This run uses the IHP SG13G2 PDK with a modified .lib file. The gates' delay, capacitance and power values were changed, so the results differ from those of the original IHP SG13G2. The other PDK files (.lef, .gds, wire RC) are unchanged.

`src/rtl/window_broadcaster_pkg.sv`:
```
// Shared definitions for the window broadcaster: widths, state encoding, helpers.
package window_broadcaster_pkg;

  localparam int unsigned DATA_W_DEF = 16;
  localparam int unsigned ADDR_W_DEF = 16;
  localparam int unsigned COORD_W    = 8;

  typedef logic [COORD_W-1:0] coord_t;
  typedef logic [1:0]         state_t;

  localparam state_t ST_IDLE  = 2'd0;
  localparam state_t ST_SCAN  = 2'd1;
  localparam state_t ST_DRAIN = 2'd2;
  localparam state_t ST_FIN   = 2'd3;

  // A window with either bound pair inverted contains no coordinates.
  function automatic logic window_empty(input coord_t xmn, input coord_t xmx,
                                        input coord_t ymn, input coord_t ymx);
    return (xmn > xmx) || (ymn > ymx);
  endfunction

endpackage

```
`src/rtl/window_broadcaster_scanner.sv`:
```
// Raster walker over the latched window: coordinates, last detection, image hit and address.
module window_scanner
  import window_broadcaster_pkg::*;
#(
  parameter int unsigned ADDR_W = ADDR_W_DEF
) (
  input  logic               clk,
  input  logic               rst,
  input  logic               load,
  input  logic               step,
  input  logic [7:0]         x_min,
  input  logic [7:0]         x_max,
  input  logic [7:0]         y_min,
  input  logic [7:0]         y_max,
  input  logic [1:0]         padding,
  input  logic [7:0]         image_dim,
  output logic [7:0]         cx,
  output logic [7:0]         cy,
  output logic               in_img,
  output logic               last,
  output logic [ADDR_W-1:0]  addr
);

  coord_t     xmn_l;
  coord_t     xmx_l;
  coord_t     ymx_l;
  logic [1:0] pad_l;
  coord_t     dim_l;

  logic [8:0]  cx9;
  logic [8:0]  cy9;
  logic [8:0]  pad9;
  logic [8:0]  lim9;
  logic [7:0]  rx;
  logic [7:0]  ry;
  logic [15:0] prod;
  logic [15:0] sum16;

  // Latch the window on load, then walk it in raster order one step per cycle.
  always_ff @(posedge clk) begin
    if (rst) begin
      xmn_l <= '0;
      xmx_l <= '0;
      ymx_l <= '0;
      pad_l <= '0;
      dim_l <= '0;
      cx    <= '0;
      cy    <= '0;
    end else if (load) begin
      xmn_l <= x_min;
      xmx_l <= x_max;
      ymx_l <= y_max;
      pad_l <= padding;
      dim_l <= image_dim;
      cx    <= x_min;
      cy    <= y_min;
    end else if (step) begin
      if (cx == xmx_l) begin
        cx <= xmn_l;
        cy <= cy + 8'd1;
      end else begin
        cx <= cx + 8'd1;
      end
    end
  end

  // Image-hit test at 9 bits so dim+pad and the bounds never wrap; address is row-major unpadded.
  always_comb begin
    cx9    = {1'b0, cx};
    cy9    = {1'b0, cy};
    pad9   = {7'b0, pad_l};
    lim9   = {1'b0, dim_l} + pad9;
    in_img = (cx9 >= pad9) && (cx9 < lim9) && (cy9 >= pad9) && (cy9 < lim9);
    last   = (cx == xmx_l) && (cy == ymx_l);
    rx     = cx - {6'b0, pad_l};
    ry     = cy - {6'b0, pad_l};
    prod   = {8'b0, ry} * {8'b0, dim_l};
    sum16  = prod + {8'b0, rx};
    addr   = ADDR_W'(sum16);
  end

endmodule

```
`src/rtl/window_broadcaster.sv`:
```
// Window broadcaster: scans the padded window per round and broadcasts tagged pixels.
module window_broadcaster
  import window_broadcaster_pkg::*;
#(
  parameter int unsigned DATA_W = DATA_W_DEF,
  parameter int unsigned ADDR_W = ADDR_W_DEF
) (
  input  logic              clk,
  input  logic              rst,
  input  logic [7:0]        image_dim,
  input  logic [1:0]        padding,
  input  logic [7:0]        x_min,
  input  logic [7:0]        x_max,
  input  logic [7:0]        y_min,
  input  logic [7:0]        y_max,
  input  logic              round,
  output logic [ADDR_W-1:0] mem_addr,
  output logic              mem_en,
  input  logic [DATA_W-1:0] mem_data,
  output logic [7:0]        bcast_x,
  output logic [7:0]        bcast_y,
  output logic [DATA_W-1:0] bcast_pixel,
  output logic              bcast_valid,
  output logic              bcast_busy,
  output logic              bcast_done,
  output logic              overrun
);

  state_t            state;
  state_t            state_n;
  logic              round_q;
  logic              start;
  logic              accept;
  logic              issue;
  logic [7:0]        cx;
  logic [7:0]        cy;
  logic              in_img;
  logic              last;
  logic [ADDR_W-1:0] scan_addr;
  logic [ADDR_W-1:0] addr_q;
  logic              in_img_q;

  assign start  = round && !round_q;
  // FIN is accepted as idle-equivalent so back-to-back rounds lose no cycle.
  assign accept = start && ((state == ST_IDLE) || (state == ST_FIN));
  assign issue  = (state == ST_SCAN);

  window_scanner #(.ADDR_W(ADDR_W)) u_scanner (
    .clk       (clk),
    .rst       (rst),
    .load      (accept),
    .step      (issue),
    .x_min     (x_min),
    .x_max     (x_max),
    .y_min     (y_min),
    .y_max     (y_max),
    .padding   (padding),
    .image_dim (image_dim),
    .cx        (cx),
    .cy        (cy),
    .in_img    (in_img),
    .last      (last),
    .addr      (scan_addr)
  );

  // Round edge detection, state register and sticky overrun.
  always_ff @(posedge clk) begin
    if (rst) begin
      round_q <= 1'b0;
      state   <= ST_IDLE;
      overrun <= 1'b0;
    end else begin
      round_q <= round;
      state   <= state_n;
      if (start && ((state == ST_SCAN) || (state == ST_DRAIN))) begin
        overrun <= 1'b1;
      end
    end
  end

  // Next-state: start (from IDLE or FIN) -> SCAN or straight to FIN when empty.
  always_comb begin
    state_n = state;
    case (state)
      ST_IDLE: begin
        if (accept) begin
          state_n = window_empty(x_min, x_max, y_min, y_max) ? ST_FIN : ST_SCAN;
        end
      end
      ST_SCAN: begin
        if (last) begin
          state_n = ST_DRAIN;
        end
      end
      ST_DRAIN: state_n = ST_FIN;
      ST_FIN: begin
        if (accept) begin
          state_n = window_empty(x_min, x_max, y_min, y_max) ? ST_FIN : ST_SCAN;
        end else begin
          state_n = ST_IDLE;
        end
      end
      default: state_n = ST_IDLE;
    endcase
  end

  // One-cycle output pipeline; the address register holds across padding coordinates.
  always_ff @(posedge clk) begin
    if (rst) begin
      addr_q      <= '0;
      bcast_valid <= 1'b0;
      bcast_x     <= '0;
      bcast_y     <= '0;
      in_img_q    <= 1'b0;
    end else begin
      if (issue && in_img) begin
        addr_q <= scan_addr;
      end
      bcast_valid <= issue;
      bcast_x     <= issue ? cx : '0;
      bcast_y     <= issue ? cy : '0;
      in_img_q    <= issue && in_img;
    end
  end

  // Memory strobe/address for the coordinate issued this cycle; padding beats carry zero.
  always_comb begin
    mem_en      = issue && in_img;
    mem_addr    = mem_en ? scan_addr : addr_q;
    bcast_pixel = in_img_q ? mem_data : '0;
    bcast_busy  = (state != ST_IDLE);
    bcast_done  = (state == ST_FIN);
  end

endmodule

```
`config.mk`:
```
export PLATFORM = ihp-sg13g2
export DESIGN_NAME = window_broadcaster
export DESIGN_NICKNAME = d
export VERILOG_FILES = /design/src/rtl/window_broadcaster_pkg.sv /design/src/rtl/window_broadcaster_scanner.sv /design/src/rtl/window_broadcaster.sv
export SDC_FILE = /design/constraint.sdc
export NUM_CORES = 1
export LEC_CHECK = 0
export CAP_MARGIN = 20
export CORE_ASPECT_RATIO = 1.4
export CORE_MARGIN = 20
export CORE_UTILIZATION = 35
export CTS_CLUSTER_SIZE = 4
export DETAILED_ROUTE_END_ITERATION = 10
export DONT_BUFFER_PORTS = 1
export GPL_TIMING_DRIVEN = 0
export LIB_FILES = /design/modified/sg13g2_stdcell_typ_1p20V_25C.lib
export PLACE_DENSITY_LB_ADDON = 0.25
export REMOVE_ABC_BUFFERS = 1
export SLEW_MARGIN = 20
export SYNTH_ARGS = -nofsm -noshare
export SYNTH_HDL_FRONTEND = slang
export SYNTH_SLANG_ARGS = --single-unit
export TNS_END_PERCENT = 30
```
`constraint.sdc`:
```
create_clock -name clk -period 2.8 [get_ports clk]
set_input_delay 0.42 -clock clk [delete_from_list [all_inputs] [get_ports clk]]
set_output_delay 0.42 -clock clk [all_outputs]
set_load 0.03 [all_outputs]
```
`ihp-sg13g2_excerpts/config.mk`:
```
# Some lines of ihp-sg13g2/config.mk
# A value set with ?= is a default, which the design's own settings replace.
export DONT_USE_CELLS += \
sg13g2_lgcp_1 \
sg13g2_sighold \
sg13g2_slgcp_1 \
sg13g2_dfrbp_2
export IO_PLACER_V ?= Metal2
export IO_PLACER_H ?= Metal3
export CORE_MARGIN ?= 17.5
export PLACE_DENSITY ?= 0.65
export MIN_ROUTING_LAYER    ?= Metal2
export MAX_ROUTING_LAYER    ?= Metal5
```
`ihp-sg13g2_excerpts/tech.lef`:
```
# Some lines of ihp-sg13g2/lef/sg13g2_tech.lef
LAYER Metal1
  TYPE ROUTING ;
  DIRECTION HORIZONTAL ;
  PITCH 0.42 ;
  WIDTH 0.16 ;
END Metal1
LAYER Metal2
  TYPE ROUTING ;
  DIRECTION VERTICAL ;
  PITCH 0.48 ;
  WIDTH 0.20 ;
END Metal2
LAYER Metal3
  TYPE ROUTING ;
  DIRECTION HORIZONTAL ;
  PITCH 0.42 ;
  WIDTH 0.20 ;
END Metal3
LAYER Metal4
  TYPE ROUTING ;
  DIRECTION VERTICAL ;
  PITCH 0.48 ;
  WIDTH 0.20 ;
END Metal4
LAYER Metal5
  TYPE ROUTING ;
  DIRECTION HORIZONTAL ;
  PITCH 0.42 ;
  WIDTH 0.20 ;
END Metal5
# Some lines of ihp-sg13g2/lef/sg13g2_stdcell.lef
SITE CoreSite
  CLASS CORE ;
  SIZE 0.48 BY 3.78 ;
END CoreSite
```
`ihp-sg13g2_excerpts/setRC.tcl`:
```
# Some lines of ihp-sg13g2/setRC.tcl
# Resistance in kohm and capacitance in pF, per um of wire. Final timing uses extracted values instead.
set_layer_rc -layer Metal2 -resistance 2.53519E-03 -capacitance 1.69121E-04
set_layer_rc -layer Metal3 -resistance 1.54329E-03 -capacitance 1.82832E-04
set_layer_rc -layer Metal4 -resistance 6.31424E-04 -capacitance 1.66454E-04
set_layer_rc -layer Metal5 -resistance 6.84051E-04 -capacitance 8.57431E-05
set_wire_rc -signal -resistance 2.07259E-03 -capacitance 1.73072E-04
set_wire_rc -clock -resistance 2.48603E-03 -capacitance 1.44812E-04
```
`ihp-sg13g2_excerpts/modified/cells.lib`:
```
/* modified .lib: these are not the original PDK's values */
/* An excerpt, not the whole library; the values are the modified ones that the flow read. Cells:
   for some kinds of gate, the type with the most instances after synthesis of run 1. It also covers
   part of the worst setup path after synthesis of run 1. Some of that path's arcs have their delay
   table, with only the index points near the path's slews and loads. Where several tables fit an
   arc's edges, the slowest sets its delay; tables that set no delay on this path are left out.
   Further tables are examples, with their first few index points only. Other cells, attributes and
   tables are omitted. */
/* /design/modified/sg13g2_stdcell_typ_1p20V_25C.lib (modified) */
library (sg13g2_stdcell_typ_1p20V_25C) {
  delay_model : table_lookup;
  capacitive_load_unit (1,pf);
  leakage_power_unit : "1pW";
  time_unit : "1ns";
  voltage_unit : "1V";
  nom_voltage : 1.2;
  power_lut_template (POWER_7x7ds1) {
    variable_1 : input_transition_time;
    variable_2 : total_output_net_capacitance;
  }
  lu_table_template (TIMING_DELAY_7x7ds1) {
    variable_1 : input_net_transition;
    variable_2 : total_output_net_capacitance;
  }
  power_lut_template (passive_POWER_7x1ds1) {
    variable_1 : input_transition_time;
  }
  cell (sg13g2_a21oi_1) {
    area : 9.072;
    cell_leakage_power : 96.1607;
    pin (Y) {
      direction : "output";
      function : "!((A1*A2)+B1)";
      timing () {
        related_pin : "A1";
        timing_sense : negative_unate;
        timing_type : combinational;
        cell_fall (TIMING_DELAY_7x7ds1) {
          index_1 ("0.0186, 0.0966, 0.174");
          index_2 ("0.001, 0.0234");
          values ( \
            "0.0292205, 0.099365", \
            "0.0507881, 0.130452", \
            "0.0642811, 0.157795" \
          );
        }
      }
      internal_power () {
        related_pin : "B1";
        rise_power (POWER_7x7ds1) {
          index_1 ("0.0186, 0.0966, 0.174");
          index_2 ("0.001, 0.0234");
          values ( \
            "0.00125672, 0.00150747", \
            "0.00122341, 0.00136801", \
            "0.00130971, 0.00132511" \
          );
        }
      }
    }
    pin (A1) {
      direction : "input";
      capacitance : 0.00204947;
    }
    pin (A2) {
      direction : "input";
      capacitance : 0.00207365;
    }
    pin (B1) {
      direction : "input";
      capacitance : 0.00195724;
    }
  }
  cell (sg13g2_and2_1) {
    area : 9.072;
    cell_leakage_power : 83.9421;
    pin (X) {
      direction : "output";
      function : "(A*B)";
    }
    pin (A) {
      direction : "input";
      capacitance : 0.00203405;
    }
    pin (B) {
      direction : "input";
      capacitance : 0.0020289;
    }
  }
  cell (sg13g2_and4_1) {
    area : 14.5152;
    pin (X) {
      direction : "output";
      function : "(A*B*C*D)";
      timing () {
        related_pin : "D";
        timing_sense : positive_unate;
        timing_type : combinational;
        cell_fall (TIMING_DELAY_7x7ds1) {
          index_1 ("0.0186, 0.0966, 0.174");
          index_2 ("0.001, 0.0234");
          values ( \
            "0.0581449, 0.104158", \
            "0.0888796, 0.135271", \
            "0.110587, 0.158096" \
          );
        }
      }
    }
    pin (A) {
      direction : "input";
      capacitance : 0.00189582;
    }
    pin (B) {
      direction : "input";
      capacitance : 0.00199663;
    }
    pin (C) {
      direction : "input";
      capacitance : 0.00199295;
    }
    pin (D) {
      direction : "input";
      capacitance : 0.00199932;
    }
  }
  cell (sg13g2_buf_1) {
    area : 7.2576;
    cell_leakage_power : 86.0473;
    pin (X) {
      direction : "output";
      function : "A";
    }
    pin (A) {
      direction : "input";
      capacitance : 0.00219549;
    }
  }
  cell (sg13g2_buf_4) {
    area : 14.5152;
    pin (X) {
      direction : "output";
      function : "A";
      timing () {
        related_pin : "A";
        timing_sense : positive_unate;
        timing_type : combinational;
        cell_fall (TIMING_DELAY_7x7ds1) {
          index_1 ("0.0186, 0.0966");
          index_2 ("0.001, 0.0936");
          values ( \
            "0.0374668, 0.0759876", \
            "0.0599071, 0.099033" \
          );
        }
      }
    }
    pin (A) {
      direction : "input";
      capacitance : 0.00359109;
    }
  }
  cell (sg13g2_dfrbpq_1) {
    area : 48.9888;
    cell_leakage_power : 433.939;
    pin (Q) {
      direction : "output";
      function : "IQ";
      timing () {
        related_pin : "CLK";
        timing_sense : non_unate;
        timing_type : rising_edge;
        cell_fall (TIMING_DELAY_7x7ds1) {
          index_1 ("0.0186, 0.0966");
          index_2 ("0.001, 0.0234");
          values ( \
            "0.111085, 0.150565", \
            "0.138164, 0.177734" \
          );
        }
      }
    }
    pin (CLK) {
      direction : "input";
      capacitance : 0.00265889;
      internal_power () {
        rise_power (passive_POWER_7x1ds1) {
          index_1 ("0.0186, 0.0966, 0.174");
          values ( \
            "0.0079537, 0.00767556, 0.00769457" \
          );
        }
      }
    }
    pin (D) {
      direction : "input";
      capacitance : 0.00136284;
    }
    pin (RESET_B) {
      direction : "input";
      capacitance : 0.00488319;
    }
    ff (IQ,IQN) {
      clear : "RESET_B'";
      clocked_on : "CLK";
      next_state : "D";
    }
  }
  cell (sg13g2_inv_1) {
    area : 5.4432;
    cell_leakage_power : 53.5527;
    pin (Y) {
      direction : "output";
      function : "!(A)";
      timing () {
        related_pin : "A";
        timing_sense : negative_unate;
        timing_type : combinational;
        cell_rise (TIMING_DELAY_7x7ds1) {
          index_1 ("0.0186, 0.0966");
          index_2 ("0.001, 0.0234, 0.039");
          values ( \
            "0.0201534, 0.083199, 0.125574", \
            "0.0390367, 0.124831, 0.168895" \
          );
        }
      }
    }
    pin (A) {
      direction : "input";
      capacitance : 0.00192119;
    }
  }
  cell (sg13g2_mux2_1) {
    area : 18.144;
    cell_leakage_power : 199.535;
    pin (X) {
      direction : "output";
      function : "(!S*A0)+(S*A1)";
      timing () {
        related_pin : "S";
        timing_sense : negative_unate;
        timing_type : combinational;
        when : "(A0 * !A1)";
        cell_fall (TIMING_DELAY_7x7ds1) {
          index_1 ("0.0186, 0.0966");
          index_2 ("0.001, 0.0234");
          values ( \
            "0.112272, 0.165794", \
            "0.139314, 0.192778" \
          );
        }
      }
    }
    pin (A0) {
      direction : "input";
      capacitance : 0.00211322;
    }
    pin (A1) {
      direction : "input";
      capacitance : 0.0021923;
    }
    pin (S) {
      direction : "input";
      capacitance : 0.00383824;
    }
  }
  cell (sg13g2_nand2_1) {
    area : 7.2576;
    cell_leakage_power : 34.9356;
    pin (Y) {
      direction : "output";
      function : "!(A*B)";
    }
    pin (A) {
      direction : "input";
      capacitance : 0.00277049;
    }
    pin (B) {
      direction : "input";
      capacitance : 0.002859;
    }
  }
  cell (sg13g2_nand3b_1) {
    area : 12.7008;
    pin (Y) {
      direction : "output";
      function : "!(!A_N*B*C)";
      timing () {
        related_pin : "C";
        timing_sense : negative_unate;
        timing_type : combinational;
        cell_fall (TIMING_DELAY_7x7ds1) {
          index_1 ("0.0186, 0.0966");
          index_2 ("0.001, 0.0234");
          values ( \
            "0.0403572, 0.131528", \
            "0.0570985, 0.152057" \
          );
        }
      }
    }
    pin (A_N) {
      direction : "input";
      capacitance : 0.00213366;
    }
    pin (B) {
      direction : "input";
      capacitance : 0.00285417;
    }
    pin (C) {
      direction : "input";
      capacitance : 0.00287025;
    }
  }
  cell (sg13g2_nor2_1) {
    area : 7.2576;
    cell_leakage_power : 38.974;
    pin (Y) {
      direction : "output";
      function : "!(A+B)";
    }
    pin (A) {
      direction : "input";
      capacitance : 0.00252376;
    }
    pin (B) {
      direction : "input";
      capacitance : 0.00242282;
    }
  }
  cell (sg13g2_nor2b_1) {
    area : 9.072;
    pin (Y) {
      direction : "output";
      function : "!(A+!B_N)";
      timing () {
        related_pin : "B_N";
        timing_sense : positive_unate;
        timing_type : combinational;
        cell_fall (TIMING_DELAY_7x7ds1) {
          index_1 ("0.0186, 0.0966, 0.174");
          index_2 ("0.001, 0.0234");
          values ( \
            "0.0447858, 0.0858184", \
            "0.0701661, 0.112096", \
            "0.085921, 0.128597" \
          );
        }
      }
    }
    pin (A) {
      direction : "input";
      capacitance : 0.00242649;
    }
    pin (B_N) {
      direction : "input";
      capacitance : 0.00188072;
    }
  }
  cell (sg13g2_o21ai_1) {
    area : 9.072;
    cell_leakage_power : 74.7176;
    pin (Y) {
      direction : "output";
      function : "!((A1+A2)*B1)";
      timing () {
        related_pin : "A2";
        timing_sense : negative_unate;
        timing_type : combinational;
        cell_rise (TIMING_DELAY_7x7ds1) {
          index_1 ("0.0186, 0.0966, 0.174");
          index_2 ("0.001, 0.0234");
          values ( \
            "0.057899, 0.2142", \
            "0.0870184, 0.249472", \
            "0.107457, 0.283927" \
          );
        }
      }
    }
    pin (A1) {
      direction : "input";
      capacitance : 0.00340527;
    }
    pin (A2) {
      direction : "input";
      capacitance : 0.00337401;
    }
    pin (B1) {
      direction : "input";
      capacitance : 0.00324173;
    }
  }
  cell (sg13g2_or2_1) {
    area : 9.072;
    cell_leakage_power : 81.5754;
    pin (X) {
      direction : "output";
      function : "(A+B)";
    }
    pin (A) {
      direction : "input";
      capacitance : 0.00234531;
    }
    pin (B) {
      direction : "input";
      capacitance : 0.00218226;
    }
  }
  cell (sg13g2_or4_1) {
    area : 14.5152;
    pin (X) {
      direction : "output";
      function : "(A+B+C+D)";
      timing () {
        related_pin : "A";
        timing_sense : positive_unate;
        timing_type : combinational;
        cell_fall (TIMING_DELAY_7x7ds1) {
          index_1 ("0.0186, 0.0966, 0.174");
          index_2 ("0.001, 0.0234");
          values ( \
            "0.13788, 0.202236", \
            "0.157257, 0.221597", \
            "0.171235, 0.236039" \
          );
        }
      }
    }
    pin (A) {
      direction : "input";
      capacitance : 0.00245846;
    }
    pin (B) {
      direction : "input";
      capacitance : 0.00237229;
    }
    pin (C) {
      direction : "input";
      capacitance : 0.00234117;
    }
    pin (D) {
      direction : "input";
      capacitance : 0.00226318;
    }
  }
  cell (sg13g2_tiehi) {
    area : 7.2576;
    cell_leakage_power : 22.6458;
    pin (L_HI) {
      direction : "output";
      function : "1";
    }
  }
  cell (sg13g2_xnor2_1) {
    area : 14.5152;
    cell_leakage_power : 136.337;
    pin (Y) {
      direction : "output";
      function : "!(A^B)";
      timing () {
        related_pin : "B";
        timing_sense : positive_unate;
        timing_type : combinational;
        when : "A";
        cell_fall (TIMING_DELAY_7x7ds1) {
          index_1 ("0.0186, 0.0966");
          index_2 ("0.001, 0.0234, 0.039");
          values ( \
            "0.0496385, 0.112601, 0.1565", \
            "0.071731, 0.136358, 0.180409" \
          );
        }
      }
      internal_power () {
        related_pin : "B";
        rise_power (POWER_7x7ds1) {
          index_1 ("0.0186, 0.0966");
          index_2 ("0.001, 0.0234");
          values ( \
            "0.00676146, 0.00673336", \
            "0.00647485, 0.00660885" \
          );
        }
      }
    }
    pin (A) {
      direction : "input";
      capacitance : 0.00404769;
    }
    pin (B) {
      direction : "input";
      capacitance : 0.00366358;
    }
  }
}
```
(results with the modified .lib)
-- Yosys cells after proc, flatten, opt, wreduce, memory -nomap -nowiden
Index checks and enable logic that the tools add are counted.
- word-level logic and storage cells: 68
- register bits after elaboration: 88
- bits of input ports: 61
- output and inout bits: 53
- $mul: 1
- muxes and demuxes: 13
- reductions and logical operators: 19
- order comparisons: 6
- equality and inequality tests: 7
- add/sub/neg operators: 6
- bitwise logic cells: 1
- operator list (operator ; number):
    $mux W8 ; 6
    $mux W16 ; 2
    $lt A8 B9 Y1 ; 2
    $add A16 B8 Y16 ; 1
    $add A8 B1 Y8 const B ; 2
    $eq A8 B8 Y1 ; 2
    $ge A8 B2 Y1 ; 2
    $gt A8 B8 Y1 ; 2
    $mul A8 B8 Y16 ; 1
    $sub A8 B2 Y8 ; 2
    $add A8 B2 Y9 ; 1
    $logic_and A1 B1 Y1 ; 8
    $mux W2 ; 4
    $pmux W2 S4 ; 1
    $reduce_bool A2 Y1 ; 3
    $eq A2 B2 Y1 const B ; 2
    $reduce_and A2 Y1 ; 2
    $logic_or A1 B1 Y1 ; 3
    $eq A2 B1 Y1 const B ; 1
    $logic_not A2 Y1 ; 1
    $ne A2 B1 Y1 const B ; 1
    $ne A2 B2 Y1 const B ; 1
    $reduce_or A2 Y1 ; 1
    $logic_not A1 Y1 ; 1
    $not A1 Y1 ; 1

-- Logic depth before layout (Yosys ltp)
Gate-level depths: netlist of run 1.
- depth after elaboration: 7
- mapped depth: 27
- depth with buffers taken out: 18

-- Cells and area by module
A second synthesis of run 1 with hierarchy kept.
- cell total of the unflattened synthesis: 1462
- area total of the unflattened synthesis: 17531.3 um^2
- modules (own cells, without submodules) (module ; cells each ; area each (um^2) ; instances ; seq. area each (um^2)):
    window_scanner ; 1277 ; 14185.6 ; 1 ; 2449.4
    window_broadcaster ; 185 ; 3345.7 ; 1 ; 1861.6

-- Worst setup path before layout of run 1
Ideal clock, no wire load.
- path kind: register to output
- start point: register u_scanner.cy[1]
- end point: output port mem_addr[15]
- data required time: 2.380 ns
- arrival: 1.999 ns
- cell stages (with the launch flop): 26
- path slack: 0.381 ns
- path buffers: 7
- cells stage by stage: dfrbpq_1 -> buf_8 -> nor2b_1 -> buf_4 -> o21ai_1 -> buf_2 -> buf_4 -> a21oi_1 -> xnor2_1 -> a221oi_1 -> buf_1 -> mux2_1 -> or4_1 -> xor2_1 -> xnor2_1 -> buf_1 -> or4_1 -> and4_1 -> a22oi_1 -> nand3b_1 -> o21ai_1 -> a221oi_1 -> buf_2 -> nand2_1 -> o21ai_1 -> a22oi_1
- word-level cells in the longest chain between the ends: 5
- elaborated cells on any way between the ends: 9
- those cells by class: add/sub (2); mul (1); order compare (2); mux (1); reduce/logical (3)
- ends and longest elaborated chain (what ; RTL line ; source):
    start, declared ; window_broadcaster_scanner.sv:18 ; output logic [7:0] cy,
    start signal, assigned ; window_broadcaster_scanner.sv:56 ; cy <= y_min;
    start signal, assigned ; window_broadcaster_scanner.sv:60 ; cy <= cy + 8'd1;
    parallel branches: the longest is 4 deep, another holds $mul A8 B8 Y16 ; - ;
    $mux W16 (*) ; - ;
    end, declared ; window_broadcaster.sv:17 ; output logic [ADDR_W-1:0] mem_addr,
Every way passes the cells marked *.

-- Worst setup path in the final report of run 1
- start point: register u_scanner.cy[3]
- end point: output port mem_addr[14]
Same word-level chain as after synthesis.

-- Cells and area after synthesis of run 1, for the excerpt's cell types
- instances and area (library cell ; number ; area (um^2)):
    nand2_1 ; 179 ; 1299.1
    a21oi_1 ; 144 ; 1306.4
    o21ai_1 ; 133 ; 1206.6
    buf_1 ; 119 ; 863.7
    nor2_1 ; 97 ; 704.0
    xnor2_1 ; 93 ; 1349.9
    dfrbpq_1 ; 88 ; 4311.0
    and2_1 ; 72 ; 653.2
    inv_1 ; 43 ; 234.1
    mux2_1 ; 27 ; 489.9
    nor2b_1 ; 25 ; 226.8
    or2_1 ; 13 ; 117.9
    nand3b_1 ; 9 ; 114.3
    and4_1 ; 8 ; 116.1
    buf_4 ; 7 ; 101.6
    or4_1 ; 7 ; 101.6
    tiehi ; 1 ; 7.3
    other types (24) ; 396 ; 4407.7
    all cells ; 1461 ; 17611.1

-- Cell delays on the worst setup path before layout of run 1
Ideal clock, no wire load.
- path kind: register to output
- clock arrival at the launching flip-flop: 0.0000 ns
- arcs (library cell ; timing arc ; edge in and out ; slew at the input (ns) ; load capacitance (pF) ; arc delay (ns) ; output arrival (ns)):
    dfrbpq_1 ; CLK -> Q ; rise -> fall ; 0.0000 ; 0.0082 ; 0.1173 ; 0.1173
    buf_8 ; A -> X ; fall -> fall ; 0.0252 ; 0.0150 ; 0.0427 ; 0.1599
    nor2b_1 ; B_N -> Y ; fall -> fall ; 0.0129 ; 0.0034 ; 0.0474 ; 0.2073
    buf_4 ; A -> X ; fall -> fall ; 0.0190 ; 0.0210 ; 0.0459 ; 0.2532
    o21ai_1 ; A2 -> Y ; fall -> rise ; 0.0186 ; 0.0026 ; 0.0689 ; 0.3221
    buf_2 ; A -> X ; rise -> rise ; 0.0623 ; 0.0243 ; 0.0678 ; 0.3900
    buf_4 ; A -> X ; rise -> rise ; 0.0369 ; 0.0227 ; 0.0591 ; 0.4491
    a21oi_1 ; A1 -> Y ; rise -> fall ; 0.0243 ; 0.0054 ; 0.0447 ; 0.4937
    xnor2_1 ; B -> Y ; fall -> fall ; 0.0414 ; 0.0060 ; 0.0704 ; 0.5641
    a221oi_1 ; A2 -> Y ; fall -> rise ; 0.0394 ; 0.0022 ; 0.1018 ; 0.6660
    buf_1 ; A -> X ; rise -> rise ; 0.0732 ; 0.0115 ; 0.0624 ; 0.7284
    mux2_1 ; S -> X ; rise -> fall ; 0.0347 ; 0.0024 ; 0.1213 ; 0.8497
    [... 2 more ...] ; - ; - ; - ; - ; - ; -
    xnor2_1 ; A -> Y ; fall -> fall ; 0.0576 ; 0.0022 ; 0.0649 ; 1.1405
    buf_1 ; A -> X ; fall -> fall ; 0.0272 ; 0.0267 ; 0.0714 ; 1.2119
    or4_1 ; A -> X ; fall -> fall ; 0.0538 ; 0.0020 ; 0.1494 ; 1.3613
    and4_1 ; D -> X ; fall -> fall ; 0.0287 ; 0.0021 ; 0.0644 ; 1.4257
    a22oi_1 ; A1 -> Y ; fall -> rise ; 0.0170 ; 0.0070 ; 0.0657 ; 1.4914
    nand3b_1 ; C -> Y ; rise -> fall ; 0.0740 ; 0.0032 ; 0.0614 ; 1.5528
    o21ai_1 ; A2 -> Y ; fall -> rise ; 0.0391 ; 0.0060 ; 0.1012 ; 1.6540
    a221oi_1 ; B1 -> Y ; rise -> fall ; 0.0972 ; 0.0025 ; 0.0625 ; 1.7165
    buf_2 ; A -> X ; fall -> fall ; 0.0553 ; 0.0143 ; 0.0577 ; 1.7742
    nand2_1 ; A -> Y ; fall -> rise ; 0.0216 ; 0.0033 ; 0.0203 ; 1.7946
    o21ai_1 ; B1 -> Y ; rise -> fall ; 0.0195 ; 0.0020 ; 0.0347 ; 1.8293
    a22oi_1 ; B2 -> Y ; fall -> rise ; 0.0411 ; 0.0300 ; 0.1699 ; 1.9992
- arrival: 1.9992 ns
- data required time: 2.3800 ns
- path slack: 0.3808 ns

(results with the modified .lib)
==> results of run 1 <==
final cells by class:
cell class,instances,area [um2]
fill,3200,28400
multi-input combinational,1180,12100
sequential,88,4330
timing repair buffer,319,2750
clock buffer,25,822
tie,88,639
inverter,45,265
flip-flops by register name (all words and copies together), names as in the netlist, 2 cells and up:
| signal | cells |
|---|---|
| u_scanner.xmn_l | 8 |
| addr_q | 16 |
| bcast_x | 8 |
| u_scanner.cx | 8 |
| u_scanner.cy | 8 |
| u_scanner.dim_l | 8 |
| state | 2 |
| bcast_y | 8 |
| u_scanner.ymx_l | 8 |
| u_scanner.xmx_l | 8 |
| u_scanner.pad_l | 2 |
path summary, 6_finish.rpt:
check,start,to,cells after the start
setup reg to reg,u_scanner.cy[3]$_SDFFE_PP0P_,addr_q[14]$_SDFF_PP0_,31
hold / removal,u_scanner.ymx_l[2]$_SDFFE_PP0P_,u_scanner.ymx_l[2]$_SDFFE_PP0P_,2
hold reg to reg,u_scanner.ymx_l[2]$_SDFFE_PP0P_,u_scanner.ymx_l[2]$_SDFFE_PP0P_,2
setup / recovery,u_scanner.cy[3]$_SDFFE_PP0P_,mem_addr[14],30
layer usage:
layer	vias up	part of all wire	track usage
Metal1	5617	-	-
Metal4	22	0.11	0.0139
Metal2	5227	0.50	0.237
Metal5	-	0.0011	0
Metal3	634	0.38	0.126
through the flow:
step / instances / setup slack (ps) / setup TNS [ps]
2_1_floorplan: 1401 / -303 / -1120
3_3_place_gp: 1401 / -1300 / -20940
3_5_place_dp: 1539 / -658 / -5160
4_1_cts: 1700 / -26.1 / -50.9
5_1_grt: 1745 / -201 / -525
6_report: 1745 / -29.8 / -34.9
worst register-to-register path, delay by kind of cell, from the launching register on:
family | cells | stage delay [ps]
compound gates | 6 | 490
xor+xnor | 4 | 290
buf+inv | 14 | 690
flops | 1 | 140
mux | 2 | 280
simple gates | 5 | 430
power by group:
| part | switching (mW) | internal (mW) | total (mW) |
|---|---|---|---|
| combinational | 1.22 | 0.608 | 1.83 |
| sequential | 0.0634 | 1.34 | 1.41 |
| clock | 0.411 | 0.505 | 0.917 |
| total | 1.70 | 2.46 | 4.15 |
cells in the final DEF, fill, tap and decap left out, types with 17 or more instances in the layout:
cell type and n:
a21o_1 33, a21oi_1 130, a21oi_2 17, a221oi_1 39, a22oi_1 33, and2_1 69
buf_1 223, buf_2 77, dfrbpq_1 80, inv_1 40, mux2_1 23, nand2_1 173
nand2b_1 30, nand3_1 57, nand4_1 29, nor2_1 88, nor2b_1 23, nor3_1 63
o21ai_1 133, tiehi 88, xnor2_1 93, xor2_1 24
kinds of logic (layout without fill, tap and decap cells):
| family | after synthesis | in the layout |
|---|---|---|
| and+or+nand+nor | 650 | 650 |
| AOI/OAI and AO/OA | 385 | 385 |
| buffers and inverters | 192 | 389 |
| xor gates and xnor gates | 117 | 117 |
| DFF | 88 | 88 |
| muxes | 28 | 28 |
| other | 1 | 88 |
repair_timing:
item	4_1_cts	5_1_grt
setup endpoints to repair	24	17
setup buffers	143	51
resized for setup	105	41
pin swaps	60	52
==> reports/metrics.sh, run 1 <==
OUTCOME='finished with violations'
VIOLATIONS='max-fanout violations, negative setup slack'
PORT_BUFFERS=0
POST-ROUTE-WORST-SETUP-SLACK_PS=-29.8
PATH_CLK_SLEW_PS=10
GRTUSAGETOTAL=0.0911
CRITICAL_PATH.ENDPOINT_TYPE='primary output'
SETUP_CRIT_PATH_KIND='flip-flop to primary output'
TRITONCTS='done'
TOTAL_POWER_mW=4.15
TIMING.REG2REG.SETUP_SLACK_PS=410
METAL2WIRELENGTH_UM=24900
GRT_PASS1_VIAS=10558
DETAILROUTE.VIA_COUNT=11500
SYNTH.FF_LATCH_COUNT=88
TIMING.HOLD.WS_PS=200
IO_PINS=114
HTREE_LEVELS=4
SYNTHTOLAYOUTAREAGROWTH_PCT=18.7
FANOUT_VIOLATIONS=1
SYNTH_COMPOUND_GATE_AREA_SHARE=0.221
POSTLAYOUTCOREUTIL=0.424
N_ANTENNA_CELL=0
CTS-HOLD-FIX-BUFFERS=0
PATH_MAX_FANOUT=8
SYNTH_TOP_AREA_FRAC=0.245
DRT-TOTAL-WL_UM=49500
SYN-INSTANCE-COUNT=1461
SETUP-VIOLATIONS-FINAL=2
POST-ROUTE-MIN-PERIOD_PS=2830
SYN-MEAN-INSTANCE-AREA_UM2=12.1
DRT.ANTENNA.VIOLATING_NETS=0
MUXSHAREOFSYNTHAREA=0.0290
GLOBALPLACE.CONGESTION=0.510
HOLD_PATH.CLASS='flip-flop to flip-flop'
DPL_CELL_AREA_UM2=18000
WORSTPATHBUFFERINVERTERCOUNT=14
NUMBER_OF_DRC_MARKERS_IN_ITERATION_0=885
FINAL.SETUP_SKEW_PS=11.4
POST_ROUTE_CELLS_DRIVE_ABOVE_1_SHARE=0.118
CP_SLOWEST_CELL='mux2_2'
FINAL_NETS=1800
WORST_SLEW_MARGIN_REL=0.887
LAYOUT_WORST_PATH_CYCLE_SHARE=1.01
REPORT.FINAL.SLEW_VIOL_COUNT=0
YS.WARNINGS.COUNT=1
MAX-CAP-VIOLATIONS=0
DOMINANTREGCELLSYNTH='dfrbpq_1'
CRITICAL_PATH.MOST_COMMON_CELL='buf_1'
CHIPWIDTH_UM=230
EFFECTIVE_UTILIZATION_AT_FLOORPLAN=0.357
ANTENNA_FOUND_INITIAL=0
METAL4_ROUTED_WIRELENGTH_UM=5510
POST_ROUTE_CELL_AREA_UM2=20900
STD_CELL_CORE_AREA_UM2=49300
CELL_TYPES_OCCUPYING_THE_MOST_AREA_AFTER_SYNTHESIS='dfrbpq_1 (24%), xnor2_1 (7.7%), a21oi_1 (7.4%), nand2_1 (7.4%), o21ai_1 (6.9%)'
POST_DETAILED_ROUTE_DRC_MARKER_COUNT=0
MAX_CLOCK_FREQ_MHz=353
PIN_SLEW_WITH_THE_LEAST_HEADROOM_TO_ITS_LIMIT_PS=283
SIMPLE_GATE_FRACTION_OF_SYNTH_AREA=0.326
START_KIND='flip-flop'
CP_TOP_FAMILY='buffers and inverters'
DOMINANT_COMBINATIONAL_CELL_FAMILY_BY_AREA_AFTER_SYNTHESIS='simple AND/OR/NAND/NOR gates'
CTS_ROOT_BUFFER='buf_8'
WORST_SKEW_PAIR.LATE_LATENCY_PS=170
P_LEAK_nW=809
WL_PER_CELL_UM=28.4
CRITPATHREQUIREDTIME_PS=2380
GRT_SETUP_UNREPAIRED='yes'
GLOBAL_ROUTE.OVERFLOW_TOTAL=0
SYNTHDISTINCTLIBCELLS=41
VDD_DROP_MAX_V=0.00969
PWR_DENSITY_CELL_nW_PER_UM2=199
CLKSINKCOUNT=88
GRT_FIRST_PASS_WIRELENGTH_UM=73700
FP.DIEAREA_UM2=70100
TIMING.CRITICAL_PATH.SLOWEST_CELL_DELAY_PS=160
CLOCK_PATH_BUFFERS=2
POST_DRT_VIA_CELL_RATIO=6.59
METAL3WIRELENGTH_UM=19000
STD_CELL_ROWS=69
SYNTH_AREA_LEADER_CELL='dfrbpq_1'
POST-DP-HPWL_UM=38000
FIRST_PASS_ITERS=5
SYNTHMOSTINSTANTIATEDCELL='nand2_1'
REPORT.FINAL.HOLD_VIOL_COUNT=0
CP_DATA_ARRIVAL_TIME_PS=2410
CHIPHEIGHT_UM=305
GRT_START_MAX_NET_PINS=62
SYNTHTOPCELLSBYCOUNT='nand2_1 (179), a21oi_1 (144), o21ai_1 (133)'
AREA_SHARE_OF_XOR_XNOR_CELLS_IN_THE_SYNTHESIZED_DESIGN=0.0964
NUMBER_OF_BUFFERS_ADDED_BY_THE_CLOCK_TREE_SYNTHESIS_STEP=17
SYNTHESIS.AREA_UM2=17600
TAP_CELLS=0
SEQ_AREA_FRAC_SYNTH=0.245
(Power assumes the default switching activity.)
==> run 2: changes to the inputs <==
--- a/config.mk
+++ b/config.mk
@@ -5,13 +5,13 @@
 export SDC_FILE = /design/constraint.sdc
 export NUM_CORES = 1
 export LEC_CHECK = 0
+export BUFFER_PORTS_ARGS = -buffer_cell sg13g2_buf_2
 export CAP_MARGIN = 20
 export CORE_ASPECT_RATIO = 1.4
 export CORE_MARGIN = 20
 export CORE_UTILIZATION = 35
 export CTS_CLUSTER_SIZE = 4
 export DETAILED_ROUTE_END_ITERATION = 10
-export DONT_BUFFER_PORTS = 1
 export GPL_TIMING_DRIVEN = 0
 export LIB_FILES = /design/modified/sg13g2_stdcell_typ_1p20V_25C.lib
 export PLACE_DENSITY_LB_ADDON = 0.25
(results with the modified .lib)
==> reports/metrics.sh, run 2 (synthesis results as in run 1) <==
SETUP_CRIT_PATH_KIND='flip-flop to primary output'
DETAILROUTE.VIA_COUNT=11651  # +1.3%
DETAILEDPLACE.WORSTSLACK_PS=-603  # +55.0 ps
WORST_SLEW_MARGIN_REL=0.890  # +0.00296
TRITONCTS='done'
CRITICAL_PATH.ENDPOINT_TYPE='primary output'
DPL.CELL_COUNT=1660  # +7.9%
STD_CELL_CORE_AREA_UM2=49300  # unchanged
NUMBER_OF_DRC_MARKERS_IN_ITERATION_0=902  # +1.9%
CHIPHEIGHT_UM=305  # unchanged
FINAL_CELL_MIX='buf_1 (195), buf_2 (178), nand2_1 (177)'
START_KIND='flip-flop'
POST-DP-HPWL_UM=39200  # +3.1%
GLOBALPLACE.CONGESTION=0.518  # +1.5%
FP.DIEAREA_UM2=70100  # unchanged
PIN_SLEW_WITH_THE_LEAST_HEADROOM_TO_ITS_LIMIT_PS=276  # -7.43 ps
LAYOUT_WORST_PATH_CYCLE_SHARE=1.01  # about the same
IO_PINS=114  # unchanged
POST-ROUTE-MIN-PERIOD_PS=2830  # -2.44 ps
GRT_FIRST_PASS_WIRELENGTH_UM=74400  # +0.94%
TAP_CELLS=0  # unchanged
GLOBAL_ROUTE.OVERFLOW_TOTAL=0  # unchanged
VIOLATIONS='max-fanout violations, negative setup slack'
CLKSINKCOUNT=88  # unchanged
SYNTHTOLAYOUTAREAGROWTH_PCT=22.2
PWR_DENSITY_CELL_nW_PER_UM2=192  # -3.1%
OUTCOME='finished with violations'
LAYOUT_COMMONEST_CELL='buf_1'
MAX_CLOCK_FREQ_MHz=354  # about the same
POST_ROUTE_CELLS_DRIVE_ABOVE_1_SHARE=0.158  # +0.0400
FANOUT_VIOLATIONS=1  # unchanged
HOLD_PATH.CLASS='flip-flop to flip-flop'
TIMING.CRITICAL_PATH.SLOWEST_CELL_DELAY_PS=150  # about the same
SETUP-VIOLATIONS-FINAL=2  # unchanged
GRT_PASS1_VIAS=10984  # +4.0%
CRITPATHREQUIREDTIME_PS=2380  # about the same
LARGEST_REGISTER_FFS=16  # unchanged
DRT.ANTENNA.VIOLATING_NETS=0  # unchanged
REGISTERS.TOP_BY_FF_COUNT='addr_q'
PATH_CLK_SLEW_PS=20  # about the same
GRT_SETUP_UNREPAIRED='yes'
CHIPWIDTH_UM=230  # unchanged
P_LEAK_nW=799  # -1.2%
MAX-CAP-VIOLATIONS=0  # unchanged
REPORT.FINAL.HOLD_VIOL_COUNT=0  # unchanged
POST_DRT_VIA_CELL_RATIO=6.42  # -2.6%
FINAL.SETUP_SKEW_PS=11.1  # -0.248 ps
FIRST_PASS_ITERS=5  # unchanged
FINAL_NETS=1871  # +3.9%
FILLERINSTANCES=3227  # +0.84%
PORT_BUFFERS=113  # +113
DRT-TOTAL-WL_UM=49500  # about the same
STD_CELL_ROWS=69  # unchanged
CTS_ROOT_BUFFER='buf_8'
N_ANTENNA_CELL=0  # unchanged
FINAL_CELL_COUNT_NO_FILL=1816  # +4.1%
EFFECTIVE_UTILIZATION_AT_FLOORPLAN=0.357  # unchanged
TIMING.HOLD.WS_PS=192  # -7.40 ps
GRT_START_MAX_NET_PINS=17  # -73%
WORST_SKEW_PAIR.LATE_LATENCY_PS=170  # about the same
CTS-HOLD-FIX-BUFFERS=0  # unchanged
POST-ROUTE-WORST-SETUP-SLACK_PS=-27.4  # +2.44 ps
POST_DETAILED_ROUTE_DRC_MARKER_COUNT=0  # unchanged
GRTUSAGETOTAL=0.0915  # +0.000426
VDD_DROP_MAX_V=0.0216  # +120%
HTREE_LEVELS=4  # unchanged
WL_PER_CELL_UM=27.3  # -3.8%
CP_SLOWEST_CELL='or4_1'
CP_DATA_ARRIVAL_TIME_PS=2410  # about the same
SETUP_TNS_PS=-28.7  # +6.22 ps
NUMBER_OF_BUFFERS_ADDED_BY_THE_CLOCK_TREE_SYNTHESIS_STEP=17  # unchanged
CLOCK_PATH_BUFFERS=2  # unchanged
PATH_MAX_FANOUT=8  # unchanged
ANTENNA_FOUND_INITIAL=0  # unchanged
REPORT.FINAL.SLEW_VIOL_COUNT=0  # unchanged
[run 2: cell count changes in the layout (fill, tap and decap cells not counted), sizes merged]
cell  previous run  this run
buf            344       415
[run 2: worst max-delay path: cells and delay by family, from the launching register on]
kind | cells | cell delay [ps]
XOR/XNOR | 3 | 220
multiplexers | 2 | 240
AND/OR/NAND/NOR | 5 | 370
AO/OA/AOI/OAI | 7 | 610
flip-flops | 1 | 130
buffers and inverters | 12 | 660
[run 2: repair_timing]
action	4_1_cts	5_1_grt
pin swaps	51	39
setup buffers	93	45
setup endpoints to repair	21	17
gates resized for setup	86	38
[run 2: final timing paths]
check / from / end / slack [ps] / cells past startpoint
min: overrun$_SDFFE_PP0P_ / overrun$_SDFFE_PP0P_ / 190 / 2
min reg2reg: overrun$_SDFFE_PP0P_ / overrun$_SDFFE_PP0P_ / 190 / 2
max reg2reg: u_scanner.pad_l[0]$_SDFFE_PP0P_ / addr_q[14]$_SDFF_PP0_ / 440 / 30
max: u_scanner.pad_l[0]$_SDFFE_PP0P_ / mem_addr[14] / -30 / 29
[run 2: final cells by class]
class / instances / area (um2) / area share
inverters: 45 / 263 / 0.0122
repair buffers: 390 / 3440 / 0.160
tie cells: 88 / 639 / 0.0297
multi-input cells: 1180 / 12000 / 0.559
flip-flops and latches: 88 / 4330 / 0.201
clock buffers: 25 / 822 / 0.0382
[run 2: metrics by stage]
stage / area, um2 / power (mW) / util
finish: 21500 / 4.14 / 0.436
global placement: 18100 / 2.90 / 0.366
floorplan: 17000 / 2.45 / -
global route: 21500 / 4.43 / 0.436
CTS: 21000 / 4.09 / 0.425
detailed placement: 19100 / 3.03 / 0.388
[run 2: metal layers]
layer   wire [um]  track usage
Metal2      25400        0.237
Metal5         83            0
Metal4       4820       0.0122
Metal3      19200        0.128
[run 2: where the power goes]
group	total [mW]	internal (mW)	switching, mW
sequential	1.40	1.34	0.0523
clock	0.917	0.505	0.411
combinational	1.83	0.599	1.23
total	4.14	2.45	1.70
==> run 3: changes to the inputs <==
--- a/config.mk
+++ b/config.mk
@@ -10,6 +10,7 @@
 export CORE_ASPECT_RATIO = 1.4
 export CORE_MARGIN = 20
 export CORE_UTILIZATION = 35
+export CTS_CLUSTER_DIAMETER = 50
 export CTS_CLUSTER_SIZE = 4
 export DETAILED_ROUTE_END_ITERATION = 10
 export GPL_TIMING_DRIVEN = 0
==> constraint.sdc (replaced) <==
create_clock -name clk -period 2.8 [get_ports clk]
set_input_delay 0.28 -clock clk [delete_from_list [all_inputs] [get_ports clk]]
set_output_delay 0.28 -clock clk [all_outputs]
set_load 0.03 [all_outputs]
(results with the modified .lib)
==> reports/metrics.sh, run 3 (synthesis results as in run 1) <==
OUTCOME='finished with violations'
VIOLATIONS='max-fanout violations'
TIMING.CRITICAL_PATH.FROM='u_scanner.pad_l[0]$_SDFFE_PP0P_'
POST-DP-HPWL_UM=39200  # unchanged
LARGEST_REGISTER_FFS=16  # unchanged
POST_DRT_VIA_CELL_RATIO=6.42  # +0.13%
SWITCHING_POWER_mW=1.70  # +0.50%
P_COMB_FRAC=0.446  # +0.004
FILLERINSTANCES=3231  # +0.12%
CRITPATHREQUIREDTIME_PS=2520  # +140 ps
NUMBER_OF_DRC_MARKERS_IN_ITERATION_0=917  # +1.7%
NUMBER_OF_BUFFERS_ADDED_BY_THE_CLOCK_TREE_SYNTHESIS_STEP=17  # unchanged
FP.DIEAREA_UM2=70100  # unchanged
CHIPWIDTH_UM=230  # unchanged
STD_CELL_CORE_AREA_UM2=49300  # unchanged
GRT_START_MAX_NET_PINS=17  # unchanged
CTS-HOLD-FIX-BUFFERS=0  # unchanged
TRITONCTS='done'
CRITICAL_PATH.MOST_COMMON_CELL='buf_8'
FINAL.SETUP_SKEW_PS=12.2  # +1.05 ps
P_LEAK_nW=797  # -0.25%
METAL2WIRELENGTH_UM=24800  # -2.3%
GRT_PASS1_VIAS=10899  # -0.77%
DETAILROUTE.VIA_COUNT=11763  # +0.96%
TIMING.HOLD.WS_PS=192  # +0.00600 ps
PATH_MAX_FANOUT=8  # unchanged
PORT_BUFFERS=113  # unchanged
VDD_DROP_MAX_V=0.0152  # -30%
NET_SWITCHING_SHARE_OF_THE_TOTAL_POWER=0.408  # -0.000737
REPORT.FINAL.HOLD_VIOL_COUNT=0  # unchanged
CTS_ROOT_BUFFER='buf_8'
ANTENNA_FOUND_INITIAL=0  # unchanged
HOLD_PATH.CLASS='flip-flop to flip-flop'
LAYOUT_WORST_PATH_CYCLE_SHARE=0.958  # -0.0515
SYNTHTOLAYOUTAREAGROWTH_PCT=23.1
GLOBAL_ROUTE.OVERFLOW_TOTAL=0  # unchanged
INTPOWER_mW=2.47  # +0.80%
FIRST_PASS_ITERS=5  # unchanged
CLOCK_PATH_BUFFERS=2  # unchanged
POST-ROUTE-MIN-PERIOD_PS=2680  # -144 ps
IO_PINS=114  # unchanged
STD_CELL_ROWS=69  # unchanged
CRITICAL_PATH.ENDPOINT_TYPE='primary output'
REPORT.FINAL.SLEW_VIOL_COUNT=0  # unchanged
DRT.ANTENNA.VIOLATING_NETS=0  # unchanged
SHARE_SEQ_OF_TOTAL_POWER=0.334  # -0.003
POST-ROUTE-WORST-SETUP-SLACK_PS=117  # +144 ps
MAX-CAP-VIOLATIONS=0  # unchanged
POST_ROUTE_CELLS_DRIVE_ABOVE_1_SHARE=0.162  # +0.00362
GRTUSAGETOTAL=0.0907  # -0.000798
START_KIND='flip-flop'
FINAL_NETS=1886  # +0.80%
R2R_START='u_scanner.pad_l[0]$_SDFFE_PP0P_'
CP_SLOWEST_CELL='or4_1'
N_ANTENNA_CELL=0  # unchanged
FINAL_CELL_MIX='buf_1 (204), buf_2 (184), nand2_1 (176)'
WORST_SKEW_PAIR.LATE_LATENCY_PS=180  # about the same
METAL4_ROUTED_WIRELENGTH_UM=5590  # +16%
DRT-TOTAL-WL_UM=49700  # +0.38%
TIMING.CRITICAL_PATH.SLOWEST_CELL_DELAY_PS=150  # about the same
WORST_SLEW_MARGIN_REL=0.888  # -0.00194
HTREE_LEVELS=4  # unchanged
PWR_DENSITY_CELL_nW_PER_UM2=192  # about the same
LAYOUT.AREA.SEQ_UM2=4330  # unchanged
TAP_CELLS=0  # unchanged
CHIPHEIGHT_UM=305  # unchanged
PATH_CLK_SLEW_PS=20  # about the same
SETUP-VIOLATIONS-FINAL=0  # -2
GLOBALPLACE.CONGESTION=0.518  # unchanged
CLKSINKCOUNT=88  # unchanged
CP_DATA_ARRIVAL_TIME_PS=2400  # about the same
LAYOUT_COMMONEST_CELL='buf_1'
SETUP_CRIT_PATH_KIND='flip-flop to primary output'
POST_DETAILED_ROUTE_DRC_MARKER_COUNT=0  # unchanged
METAL3WIRELENGTH_UM=19200  # about the same
SHARE_OF_POWER_BURNED_IN_THE_CLOCK_NETWORK=0.220  # about the same
DETAILEDPLACE.WORSTSLACK_PS=-463  # +140 ps
REGISTERS.TOP_BY_FF_COUNT='addr_q'
PIN_SLEW_WITH_THE_LEAST_HEADROOM_TO_ITS_LIMIT_PS=280  # +4.86 ps
MAX_CLOCK_FREQ_MHz=373  # +5.4%
FANOUT_VIOLATIONS=1  # unchanged
SETUP_TNS_PS=0  # +28.7 ps
GRT_SETUP_UNREPAIRED='yes'
AREA_USED_BY_MULTI_INPUT_COMBINATIONAL_LOGIC_UM2=12000  # about the same
HOLD_SP='overrun$_SDFFE_PP0P_'
GRT_FIRST_PASS_WIRELENGTH_UM=73700  # -0.93%
EFFECTIVE_UTILIZATION_AT_FLOORPLAN=0.357  # unchanged
WL_PER_CELL_UM=27.1  # -0.44%
## run 3: timing repair
| action | 4_1_cts | 5_1_grt |
|---|---|---|
| pin swaps | 37 | 66 |
| setup buffers | 65 | 89 |
| hold endpoints to repair | 0 | 0 |
| endpoints found under the setup margin | 20 | 17 |
| resized for setup | 32 | 96 |
## run 3: path summary, 6_finish.rpt
kind / slack (ps) / to / cells after the start
worst min-delay path: 190 / overrun$_SDFFE_PP0P_ / 2
worst max-delay path: 120 / mem_addr[14] / 29
worst max register to register: 450 / addr_q[14]$_SDFF_PP0_ / 30
worst min register to register: 190 / overrun$_SDFFE_PP0P_ / 2
## run 3: per-stage QoR
stage / cell area, um2 / power [mW] / std cells / utilization
after floorplan: 17000 / 2.45 / 1401 / -
after global placement: 18100 / 2.90 / 1514 / 0.366
after detailed placement: 19100 / 3.03 / 1660 / 0.388
after CTS: 20600 / 4.03 / 1748 / 0.417
after global routing: 21700 / 4.46 / 1831 / 0.439
final: 21700 / 4.17 / 1831 / 0.439
## run 3: final cells by class
cell class | instances | share of cell area
inverters | 45 | 0.0120
repair buffers | 405 | 0.166
multi-input cells | 1180 | 0.555
flip-flops and latches | 88 | 0.200
tie cells | 88 | 0.0295
clock buffers | 25 | 0.0379
## run 3: per-layer routing
metal,track usage,vias up,part of all wire
Metal2,0.232,5312,0.50
Metal3,0.128,651,0.39
Metal5,0,-,0.0018
Metal1,-,5784,-
Metal4,0.0152,16,0.11
## run 3: power groups by stage
stage	combinational, mW	clock (mW)	sequential, mW
6_report	1.86	0.918	1.39
5_1_grt	2.06	0.995	1.40
4_1_cts	1.69	0.954	1.39
3_5_place_dp	1.64	0	1.39
3_3_place_gp	1.39	0	1.51
2_1_floorplan	0.998	0	1.45
## run 3: worst max-delay path, delay by kind of cell, from the launching register on
family          cells  cell delay, ps
xor+xnor            4             330
simple gates        4             260
flops               1             140
compound gates      7             620
buf+inv            12             640
mux                 2             250
